[src/rtl/ha_array_seq_ctrl.sv]
// ha_array_seq_ctrl: sequences operands into the 8x8 HA array and reduces its four rows into a 16-bit product.
// Optional saturating bias compensation on the final row: HA_SEQ_BIAS_COMP_EN.
module ha_array_seq_ctrl #(
  parameter int          ARRAY_LAT = 0,
  parameter logic [15:0] BIAS      = 16'd0
) (
  input  logic        clk,
  input  logic        rst,
  input  logic        in_valid,
  output logic        in_ready,
  input  logic [7:0]  in_x,
  input  logic [7:0]  in_y,
  output logic [7:0]  mul_x,
  output logic [7:0]  mul_y,
  input  logic [6:0]  ha_array_0_b,
  input  logic [6:0]  ha_array_1_b,
  input  logic [6:0]  ha_array_2_b,
  input  logic [6:0]  ha_array_3_b,
  input  logic [8:0]  ha_array_0_t,
  input  logic [8:0]  ha_array_1_t,
  input  logic [8:0]  ha_array_2_t,
  input  logic [8:0]  ha_array_3_t,
  output logic        out_valid,
  input  logic        out_ready,
  output logic [15:0] out_p,
  output logic        out_ovf,
  output logic        busy
);
  typedef enum logic [1:0] {IDLE, WAIT, ACC, DONE} state_t;
  state_t      state_q;
  logic [1:0]  row_q, wait_q;
  logic [15:0] acc_q, out_p_q, term, acc_d, p_d;
  logic [7:0]  mul_x_q, mul_y_q;
  logic        ovf_q, out_ovf_q, ovf_d;
  logic [6:0]  b_sel;
  logic [8:0]  t_sel;
  logic [17:0] sum;
  always_comb begin
    b_sel = row_q == 2'd0 ? ha_array_0_b : row_q == 2'd1 ? ha_array_1_b : row_q == 2'd2 ? ha_array_2_b : ha_array_3_b;
    t_sel = row_q == 2'd0 ? ha_array_0_t : row_q == 2'd1 ? ha_array_1_t : row_q == 2'd2 ? ha_array_2_t : ha_array_3_t;
    term  = (16'(t_sel) + (16'(b_sel) << 2)) << {row_q, 1'b0};
`ifdef HA_SEQ_BIAS_COMP_EN
    sum   = {2'b0, acc_q} + {2'b0, term} + (row_q == 2'd3 ? {2'b0, BIAS} : 18'd0);
    ovf_d = ovf_q | (|sum[17:16]);
    p_d   = ovf_d ? 16'hFFFF : sum[15:0];
`else
    sum   = {2'b0, acc_q} + {2'b0, term};
    ovf_d = ovf_q | (|sum[17:16]);
    p_d   = sum[15:0];
`endif
    acc_d = sum[15:0];
  end
`ifndef HA_SEQ_BIAS_COMP_EN
  logic unused_bias;
  assign unused_bias = ^BIAS;
`endif
  always_ff @(posedge clk) begin
    if (rst) begin
      state_q   <= IDLE;
      row_q     <= 2'd0;
      wait_q    <= 2'd0;
      acc_q     <= 16'd0;
      ovf_q     <= 1'b0;
      mul_x_q   <= 8'd0;
      mul_y_q   <= 8'd0;
      out_p_q   <= 16'd0;
      out_ovf_q <= 1'b0;
    end else begin
      case (state_q)
        IDLE: if (in_valid) begin
          mul_x_q <= in_x;
          mul_y_q <= in_y;
          acc_q   <= 16'd0;
          ovf_q   <= 1'b0;
          row_q   <= 2'd0;
          wait_q  <= 2'(ARRAY_LAT);
          state_q <= ARRAY_LAT > 0 ? WAIT : ACC;
        end
        WAIT: begin
          wait_q <= wait_q - 2'd1;
          if (wait_q == 2'd1) state_q <= ACC;
        end
        ACC: begin
          acc_q <= acc_d;
          ovf_q <= ovf_d;
          row_q <= row_q + 2'd1;
          if (row_q == 2'd3) begin
            out_p_q   <= p_d;
            out_ovf_q <= ovf_d;
            state_q   <= DONE;
          end
        end
        default: if (out_ready) state_q <= IDLE;
      endcase
    end
  end
  assign in_ready  = state_q == IDLE;
  assign out_valid = state_q == DONE;
  assign busy      = state_q != IDLE;
  assign out_p     = out_p_q;
  assign out_ovf   = out_ovf_q;
  assign mul_x     = mul_x_q;
  assign mul_y     = mul_y_q;
endmodule

[config.mk]
export PLATFORM = ihp-sg13g2
export DESIGN_NAME = ha_array_seq_ctrl
export DESIGN_NICKNAME = d
export VERILOG_FILES = /design/src/rtl/ha_array_seq_ctrl.sv
export SDC_FILE = /design/constraint.sdc
export NUM_CORES = 1
export LEC_CHECK = 0
export ABC_AREA = 1
export BUFFER_PORTS_ARGS = -buffer_cell sg13g2_buf_2
export CORE_MARGIN = 25
export CORE_UTILIZATION = 40
export CTS_BUF_LIST = sg13g2_buf_4 sg13g2_buf_8
export DETAILED_ROUTE_END_ITERATION = 8
export GPL_ROUTABILITY_DRIVEN = 0
export HOLD_SLACK_MARGIN = 0.05
export PLACE_DENSITY = 0.6
export SLEW_MARGIN = 20
export SYNTH_ARGS = -nofsm -noshare
export SYNTH_HDL_FRONTEND = slang
export SYNTH_SLANG_ARGS = --single-unit
[constraint.sdc]
create_clock -name clk -period 7.3 [get_ports clk]
set_clock_uncertainty 0.1 [all_clocks]
set_input_delay 0.73 -clock clk [delete_from_list [all_inputs] [get_ports clk]]
set_output_delay 0.73 -clock clk [all_outputs]
set_load 0.1 [all_outputs]
==> key figures, run 1 <==
Finish
  • Layout Cells excl Fill: around 740
  • NumNets Final: 822
  • Area delta synth->final: 22.2%
  • Utilization after layout: 50.9%
  • Post-route cell area: 8670 um2
  • Proportion of layout cells with a drive suffix above 1: 23.6%
  • Ant. Diodes: 0

Floorplan
  • Placement row count: 34
  • # IOs: 120
  • Die area: 33,500 um2
  • Core ar.: 17,000 um2
  • Starting Density: 41.6%
  • Tap cells: 0
  • Die width: 183 um
  • DIE HEIGHT: 183 um

Clock network
  • Clk sinks: 56
  • CTS tree: built
  • Insertion delay to the later sink of the worst-skew pair: 0.24 ns
  • Worst-path clk slew: 0.05 ns
  • Clk buf depth: 2
  • H-tree levels: 3
  • CTS resizes: 0
  • CTS root buf: buf_4
  • Post-CTS Setup Inserts: 0
  • TritonCTS Buffers: 9
  • Hold buffer count at cts: 0

GRT
  • Initial antenna violation count: 0
  • Vias in the first global route: 3,966
  • Total global-route track usage: 6.68%
  • Global route overflow: 0
  • Largest net degree at the start of global routing: 9
  • First-pass GRT wire length: 25,800 um

Worst hold path
  • Hold Crit Start: mul_x[5]$_SDFFE_PP0P_
  • Hold WC Path Type: reg2reg
  • Hold depth: 2
  • Sink of the worst hold path: mul_x[5]$_SDFFE_PP0P_

STA
  • # setup viols final: 0
  • Fin crit period: 3.47 ns
  • Fmax: 288 MHz
  • Relative slew slack: between 80% and 90%
  • WHS: 0.190 ns
  • Max-fanout violation count: 0
  • Final Hold Fails: 0
  • Setup TNS: 0 ns
  • RSZ-0062 raised after global routing: no
  • Fin crit share: around 48%
  • Pins Over Slew Limit: 0
  • PnR worst setup slack: about 3.8 ns
  • Worst slew pin tran: 0.449 ns

Synthesis
  • Mean Syn Cell Area: 13.0 um2
  • Seq/Total Area, Yosys: about 39%
  • Post-synth cell types: 29
  • Main area contributors after synthesis: dfrbpq_1, nand2_1, a21oi_1
  • Synth Warn #: 1
  • Post-synth top area share: 38.7%
  • Mapped cell area: 7090 um2
  • Synth Flop Type: dfrbpq_1
  • Post-Synthesis Cells: 547
  • Top-count cell post-synth: nand2_1
  • Synth cell count leaders: nand2_1, a21oi_1, inv_1
  • Yosys reg bits: 56
  • Leading area contributor after synthesis: dfrbpq_1

Detailed routing
  • Routed vias/inst: between 5 and 6
  • Pre-antenna DRT Iters: 4
  • Final WL: 16,600 um
  • Drc violations: 0
  • Avg WL per Cell: 22.5 um
  • Initial DRC Count: about 160
  • Routed Antenna Nets: 0
  • Via count: 3,841

Pwr
  • Total power: 0.852 mW
  • Pwr Density: 98.3 nW/um2
  • Static Leak: approximately 540 nW
  • Worst vdd ir: 1170 uV

Critical path
  • Reg2reg start: row_q[0]$_SDFFE_PP0P_
  • Worst setup EP type: flip-flop
  • CP required: 7.31 ns
  • R2r setup slk: 3.83 ns
  • Arrival time at the worst endpoint: approximately 3.5 ns
  • Worst-path fanout max: 8
  • Critical path type: reg2reg
  • Worst Setup SP: row_q[0]$_SDFFE_PP0P_
  • R2R Path End: out_p[13]$_SDFFE_PP0P_
  • Crit start category: flip-flop
  • R2R cell count: 24

Placement
  • Post-place setup slack: 3.85 ns
  • Post-DP Area: 8540 um2
  • HPWL after detailed placement: around 14,000 um
  • IO buf count: between 100 and 150
  • Placed Cells: 727

Job
  • Maxcap violations: 0

Status
  • Outcome: finished clean
-- cell families after synthesis --
kind of cell	share of synthesized area, %
and+or+nand+nor	27.4
AOI/OAI and AO/OA	19.8
DFF	38.7
other	0.102
xor gates and xnor gates	5.12
buffers and inverters	8.98
-- per-layer routing --
metal,GRT usage (%),up-vias,wire length (um)
Metal3,9.38,57,6300
Metal4,0,0,282
Metal5,0,-,0
Metal1,-,2139,-
Metal2,18.4,1645,9980
-- worst max path at each step --
stage / slack, ns / end / cells past startpoint
floorplan: 4.49 / ovf_q$_SDFFE_PP0P_ / 27
global placement: 3.97 / out_p[13]$_SDFFE_PP0P_ / 24
detailed placement: 3.85 / out_p[13]$_SDFFE_PP0P_ / 24
CTS: 3.82 / out_p[13]$_SDFFE_PP0P_ / 24
global route: 3.49 / out_p[13]$_SDFFE_PP0P_ / 24
finish: 3.83 / out_p[13]$_SDFFE_PP0P_ / 24
-- cells in the final DEF, fill, tap and decap left out, drive strengths merged, types with 4 or more instances in the layout --
cell    count
tiehi      56
xnor2      17
nand3      31
nor3        4
nand2b     18
dfrbpq     56
a221oi      8
buf       159
a22oi      10
o21ai      43
inv        69
a21o        4
xor2        8
nor2b      15
nand2     121
a21oi      78
nor2       32
-- layout make-up --
| class | count | area [um2] |
|---|---|---|
| fillers | 1098 | 8360 |
| multi-input cells | 396 | 3700 |
| flip-flops and latches | 56 | 2740 |
| repair buffers | 150 | 1300 |
| tie cells | 56 | 406 |
| inverters | 69 | 379 |
| clock buffers | 9 | 131 |
-- critical path: stages, from the launching register on --
cell	delay (ns)
dfrbpq_1	0.28
buf_1	0.21
xnor2_1	0.41
buf_1	0.25
nand2_1	0.09
a22oi_1	0.14
xor2_1	0.19
nand2_2	0.09
nand2_2	0.05
nand2_2	0.06
nand2_2	0.05
nand2_2	0.05
nand2_2	0.04
xor2_1	0.26
inv_2	0.06
o21ai_1	0.14
nand2_1	0.11
and2_2	0.12
nand3_1	0.05
nand2_2	0.05
and2_2	0.09
o21ai_1	0.12
xor2_1	0.17
nand2_1	0.09
a21oi_2	0.07
-- report_power, final --
group | internal (mW) | switching [mW]
Sequential | 0.441 | 0.00869
Combinational | 0.103 | 0.189
Clock | 0.0456 | 0.0641
-- state kept, by name, summed over array words and instances (netlist names) --
name	flops
row_q	2
mul_y	8
wait_q	2
ovf_q	1
out_ovf	1
acc_q	16
state_q	2
mul_x	8
out_p	16
No activity file was read; power rests on OpenSTA's default activity.
==> run 2, diff against run 1 <==
--- a/config.mk
+++ b/config.mk
@@ -13,7 +13,7 @@
 export DETAILED_ROUTE_END_ITERATION = 8
 export GPL_ROUTABILITY_DRIVEN = 0
 export HOLD_SLACK_MARGIN = 0.05
-export PLACE_DENSITY = 0.6
+export PLACE_DENSITY = 0.63
 export SLEW_MARGIN = 20
 export SYNTH_ARGS = -nofsm -noshare
 export SYNTH_HDL_FRONTEND = slang
==> constraint.sdc (replaced) <==
create_clock -name clk -period 2.9 [get_ports clk]
set_clock_uncertainty 0.1 [all_clocks]
set_input_delay 0.29 -clock clk [delete_from_list [all_inputs] [get_ports clk]]
set_output_delay 0.29 -clock clk [all_outputs]
set_load 0.1 [all_outputs]
==> run 2 against run 1 <==
Net effect: sequential cell count did not move; routed wire length grew 0.52%; fmax rose by 23%; largest cell class unchanged; via count up 1.7%; final cell count up 3.5%; power rose to 2.6 times the previous value.
==> key figures, run 2 (synthesis results as in run 1) <==
Status
  • Outcome: finished clean

Floorplan
  • DIE HEIGHT: 183 um (unchanged)
  • Core ar.: 17,000 um2 (unchanged)
  • Placement row count: 34 (unchanged)
  • # IOs: 120 (unchanged)
  • Die width: 183 um (unchanged)
  • Starting Density: 41.6% (unchanged)
  • Die area: 33,500 um2 (unchanged)
  • Tap cells: 0 (unchanged)

Placement
  • IO buf count: 119 (unchanged)
  • Placed Cells: 734 (+0.96%)
  • Post-DP Area: 8610 um2 (+0.83%)
  • HPWL after detailed placement: 14,000 um (-1.9%)

Critical path
  • Critical path type: reg2reg
  • Arrival time at the worst endpoint: 2.83 ns (-0.65 ns)
  • Master of the slowest instance on the critical path: dfrbpq_2
  • CP required: 2.91 ns (-4.40 ns)
  • Worst setup EP type: flip-flop
  • Crit start category: flip-flop
  • Worst path max stage delay: 0.25 ns (-0.16 ns)
  • Most frequent CP cell: nand2_2
  • Worst-path fanout max: 7 (-1)

Detailed routing
  • Avg WL per Cell: 21.8 um (-2.9%)
  • Metal3 wire length: 6270 um (-0.41%)
  • Metal4 routed WL: 414 um (+47%)
  • Routed vias/inst: 5.13 (-1.7%)
  • Routed Antenna Nets: 0 (unchanged)
  • Drc violations: 0 (unchanged)
  • Pre-antenna DRT Iters: 4 (unchanged)
  • WL Metal2: 9960 um (-0.21%)
  • Initial DRC Count: 153 (-2.5%)
  • Via count: 3,908 (+1.7%)
  • Final WL: 16,600 um (+0.52%)

GRT
  • First-pass GRT wire length: 25,500 um (-1.3%)
  • Initial antenna violation count: 0 (unchanged)
  • Global route overflow: 0 (unchanged)
  • Vias in the first global route: 3,993 (+0.68%)
  • Total global-route track usage: 6.63% (-0.053 points)
  • Largest net degree at the start of global routing: 9 (unchanged)

STA
  • Max-fanout violation count: 0 (unchanged)
  • RSZ-0062 raised after global routing: yes
  • Fin crit share: 97.0% (+50 points)
  • Relative slew slack: 87.6% (+5.5 points)
  • # setup viols final: 0 (unchanged)
  • Worst slew pin tran: 0.312 ns (-0.137 ns)
  • Fin crit period: 2.81 ns (-0.655 ns)
  • Final Hold Fails: 0 (unchanged)
  • Setup TNS: 0 ns (unchanged)
  • Pins Over Slew Limit: 0 (unchanged)
  • Fmax: 355 MHz (+23%)

Worst hold path
  • Hold WC Path Type: in2reg

Finish
  • Most common cell after layout, fill and taps aside: buf_2
  • Ant. Diodes: 0 (unchanged)
  • NumNets Final: 848 (+3.2%)
  • Layout Cells excl Fill: 762 (+3.5%)
  • Area delta synth->final: 26.8%
  • Proportion of layout cells with a drive suffix above 1: 26.6% (+3.0 points)
  • Most frequent cells in the layout: buf_2, nand2_1, a21oi_1
  • Post-route cell area: 8990 um2 (+3.7%)

Clock network
  • Clk buf depth: 2 (unchanged)
  • Clk sinks: 56 (unchanged)
  • CTS root buf: buf_4
  • CTS tree: built
  • H-tree levels: 3 (unchanged)
  • Insertion delay to the later sink of the worst-skew pair: 0.24 ns (about the same)
  • Worst-path clk slew: 0.05 ns (about the same)
  • TritonCTS Buffers: 9 (unchanged)

Job
  • Maxcap violations: 0 (unchanged)

Pwr
  • Pwr Density: 245 nW/um2 (+150%)
  • Worst vdd ir: 4760 uV (+310%)
  • Static Leak: 534 nW (-1.9%)
  • Total power: 2.20 mW (+160%)
-- run 2: power by group --
group / internal [mW] / switching, mW / total [mW]
Clock: 0.115 / 0.162 / 0.277
Sequential: 1.11 / 0.0224 / 1.13
Combinational: 0.294 / 0.497 / 0.791
Total: 1.52 / 0.681 / 2.20
-- run 2: through the flow --
stage	util, %	setup slack (ns)	hold WS [ns]
finish	52.8	0.0857	0.125
global route	52.8	-0.134	0.110
CTS	51.4	0.00324	0.120
detailed placement	50.6	-0.0317	0.178
global placement	50.6	0.0465	0.175
floorplan	-	0.254	0.179
-- run 2: cell type report --
type | instances | area, um2
Tie cell | 56 | 406
Fill cell | 1055 | 8040
Multi-Input combinational cell | 396 | 3780
Clock buffer | 9 | 131
Timing Repair Buffer | 176 | 1540
Inverter | 69 | 386
Sequential cell | 56 | 2750
-- run 2: worst paths after layout --
path / from / endpoint / slack (ns) / cells after the start
setup / recovery: row_q[1]$_SDFFE_PP0P_ / out_p[15]$_SDFFE_PP0P_ / 0.09 / 29
hold / removal: rst / state_q[0]$_SDFFE_PP0P_ / 0.12 / 2
setup reg to reg: row_q[1]$_SDFFE_PP0P_ / out_p[15]$_SDFFE_PP0P_ / 0.09 / 29
hold reg to reg: mul_y[4]$_SDFFE_PP0P_ / mul_y[4]$_SDFFE_PP0P_ / 0.19 / 2
-- run 2: timing repair --
item | in CTS | in global routing
endpoints found under the setup margin | 7 | 13
setup buffers | 1 | 18
pin swaps | 0 | 24
hold buffers | 0 | 0
resized for setup | 0 | 30
-- run 2: worst max-delay path: cells and delay by family, from the launching register on --
family | cells | cell delay, ns
flip-flops | 1 | 0.25
buffers and inverters | 3 | 0.27
XOR/XNOR | 2 | 0.35
AND/OR/NAND/NOR | 20 | 1.29
AO/OA/AOI/OAI | 4 | 0.44
-- run 2: routing by layer --
layer	up-vias	GRT usage, %	part of all wire [%]
Metal3	57	9.43	38
Metal4	0	0	2.5
Metal1	2188	-	-
Metal5	-	0	0
Metal2	1663	18.1	60
==> run 3, diff against run 2 <==
--- a/config.mk
+++ b/config.mk
@@ -13,7 +13,7 @@
 export DETAILED_ROUTE_END_ITERATION = 8
 export GPL_ROUTABILITY_DRIVEN = 0
 export HOLD_SLACK_MARGIN = 0.05
-export PLACE_DENSITY = 0.63
+export PLACE_DENSITY = 0.6
 export SLEW_MARGIN = 20
 export SYNTH_ARGS = -nofsm -noshare
 export SYNTH_HDL_FRONTEND = slang
==> constraint.sdc (replaced) <==
create_clock -name clk -period 2.84 [get_ports clk]
set_clock_uncertainty 0.1 [all_clocks]
set_input_delay 0.284 -clock clk [delete_from_list [all_inputs] [get_ports clk]]
set_output_delay 0.284 -clock clk [all_outputs]
set_load 0.1 [all_outputs]
==> run 3 against run 2 <==
Net effect: largest power group unchanged; critical path type unchanged; fmax up 1.5%; core utilization rose by 0.64 points; hold slack worse by 0.013 ns.
==> key figures, run 3 (synthesis results as in run 1) <==
Status
  • Outcome: finished clean

Finish
  • Register area: 2750 um2 (unchanged)
  • Filler Cells Inserted: 1,050 (-0.47%)
  • Area delta synth->final: 28.3%
  • Most common cell after layout, fill and taps aside: buf_2
  • Multi-input gate area: 3830 um2 (+1.4%)
  • Most frequent cells in the layout: buf_2, nand2_1, inv_1, a21oi_1, tiehi
  • Ant. Diodes: 0 (unchanged)
  • Proportion of layout cells with a drive suffix above 1: 28.7% (+2.0 points)
  • NumNets Final: 853 (+0.59%)

Critical path
  • Master of the slowest instance on the critical path: dfrbpq_2
  • Crit start category: flip-flop
  • R2R Path End: out_p[13]$_SDFFE_PP0P_
  • Worst-path fanout max: 6 (-1)
  • Most frequent CP cell: nand2_2
  • Worst setup EP type: flip-flop
  • R2r setup slk: 0.07 ns (-0.02 ns)
  • Worst Setup SP: row_q[1]$_SDFFE_PP0P_
  • CP required: 2.85 ns (-0.06 ns)
  • CP Depth: 28 (-3.4%)
  • CP delay by family, top: simple AND/OR/NAND/NOR gates
  • Arrival time at the worst endpoint: 2.78 ns (-0.05 ns)
  • Critical path type: reg2reg
  • Worst path max stage delay: 0.23 ns (-0.02 ns)
  • Reg2reg start: row_q[1]$_SDFFE_PP0P_
  • Setup crit end: out_p[13]$_SDFFE_PP0P_
  • R2R cell count: 28 (-3.4%)
  • WP buf/inv: 4 (+1)

Detailed routing
  • Routed Antenna Nets: 0 (unchanged)
  • Via count: 3,911 (+0.077%)
  • Initial DRC Count: 156 (+2.0%)
  • WL Metal2: 10,000 um (+0.57%)
  • Final WL: 16,600 um (-0.16%)
  • Drc violations: 0 (unchanged)
  • Pre-antenna DRT Iters: 4 (unchanged)
  • Metal3 wire length: 6520 um (+3.9%)
  • Metal4 routed WL: 85 um (-79%)
  • Avg WL per Cell: 21.7 um (-0.81%)
  • Routed vias/inst: 5.10 (-0.58%)

Floorplan
  • Die area: 33,500 um2 (unchanged)
  • Die width: 183 um (unchanged)
  • Starting Density: 41.6% (unchanged)
  • Placement row count: 34 (unchanged)
  • Core ar.: 17,000 um2 (unchanged)
  • # IOs: 120 (unchanged)
  • DIE HEIGHT: 183 um (unchanged)
  • Tap cells: 0 (unchanged)

Pwr
  • Worst vdd ir: 4470 uV (-6.1%)
  • Static Leak: 528 nW (-1.1%)
  • Pwr Density: 248 nW/um2 (+1.3%)
  • Total power: 2.26 mW (+2.5%)
  • Part of the power in registers: 51.3% (-0.2 points)
  • Clk pwr share: 12.6% (about the same)
  • Internal power component: 1.56 mW (+2.7%)
  • P_sw: 0.697 mW (+2.3%)
  • Logic pwr share: 36.1% (+0.2 points)
  • Switching Share: 30.9% (-0.081 points)

Clock network
  • Insertion delay to the later sink of the worst-skew pair: 0.24 ns (about the same)
  • Hold buffer count at cts: 0 (unchanged)
  • CTS tree: built
  • TritonCTS Buffers: 9 (unchanged)
  • H-tree levels: 3 (unchanged)
  • CTS root buf: buf_4
  • Worst-path clk slew: 0.06 ns (about the same)
  • Clk buf depth: 2 (unchanged)
  • Clk sinks: 56 (unchanged)

STA
  • Final Hold Fails: 0 (unchanged)
  • Worst slew pin tran: 0.342 ns (+0.0295 ns)
  • Max-fanout violation count: 0 (unchanged)
  • Setup TNS: 0 ns (unchanged)
  • Fin crit share: 97.6% (+0.61 points)
  • # setup viols final: 0 (unchanged)
  • Fin crit period: 2.77 ns (-0.0410 ns)
  • Fmax: 361 MHz (+1.5%)
  • RSZ-0062 raised after global routing: yes
  • Relative slew slack: 86.4% (-1.2 points)
  • Pins Over Slew Limit: 0 (unchanged)

Job
  • Maxcap violations: 0 (unchanged)

GRT
  • Largest net degree at the start of global routing: 9 (unchanged)
  • Total global-route track usage: 6.56% (-0.064 points)
  • Global route overflow: 0 (unchanged)
  • Initial antenna violation count: 0 (unchanged)
  • First-pass GRT wire length: 25,400 um (-0.11%)
  • Vias in the first global route: 4,015 (+0.55%)

Worst hold path
  • Hold WC Path Type: in2reg

Placement
  • HPWL after detailed placement: 14,100 um (+0.25%)
  • IO buf count: 119 (unchanged)
## run 3: power by group through the flow
stage               clock network [mW]  registers, mW  logic, mW
detailed placement                   0           1.17      0.761
global route                     0.328           1.16      0.904
finish                           0.285           1.16      0.815
floorplan                            0           1.24      0.509
global placement                     0           1.17      0.754
CTS                              0.302           1.16      0.764
## run 3: metal layers
metal	part of all wire, %	vias up	GRT usage [%]
Metal5	0	-	0
Metal4	0.51	0	0
Metal3	39	23	9.99
Metal1	-	2204	-
Metal2	60	1684	17.1
## run 3: repair_timing
action | CTS | global route
endpoints found under the setup margin | 1 | 13
pin swaps | 1 | 23
setup buffers | 0 | 19
resized for setup | 1 | 43
## run 3: how the worst min path moves through the flow
stage	startpoint	to	slack (ns)	depth (start not counted)
floorplan	wait_q[0]$_SDFFE_PP0P_	wait_q[0]$_SDFFE_PP0P_	0.18	2
global placement	mul_y[3]$_SDFFE_PP0P_	mul_y[3]$_SDFFE_PP0P_	0.18	2
detailed placement	mul_x[0]$_SDFFE_PP0P_	mul_x[0]$_SDFFE_PP0P_	0.18	2
CTS	rst	acc_q[7]$_SDFFE_PP0P_	0.10	2
global route	rst	acc_q[7]$_SDFFE_PP0P_	0.08	2
finish	rst	acc_q[7]$_SDFFE_PP0P_	0.11	2
## run 3: layout make-up
class	instances	area share, %
clock buffer	9	1.44
sequential	56	30.2
multi-input combinational	396	42.1
timing repair buffer	181	17.5
inverter	69	4.27
tie	56	4.47
## run 3: stage by stage
stage               std cells  hold WS, ns  setup WS (ns)  utilization, %  area (um2)
finish                    767        0.112         0.0668            53.4        9100
global placement          739        0.175         0.0869            50.9        8660
floorplan                 602        0.179          0.194               -        7490
detailed placement        739        0.179         0.0267            50.9        8660
global route              767       0.0814         -0.166            53.4        9100
CTS                       748        0.104       0.000509            51.6        8790
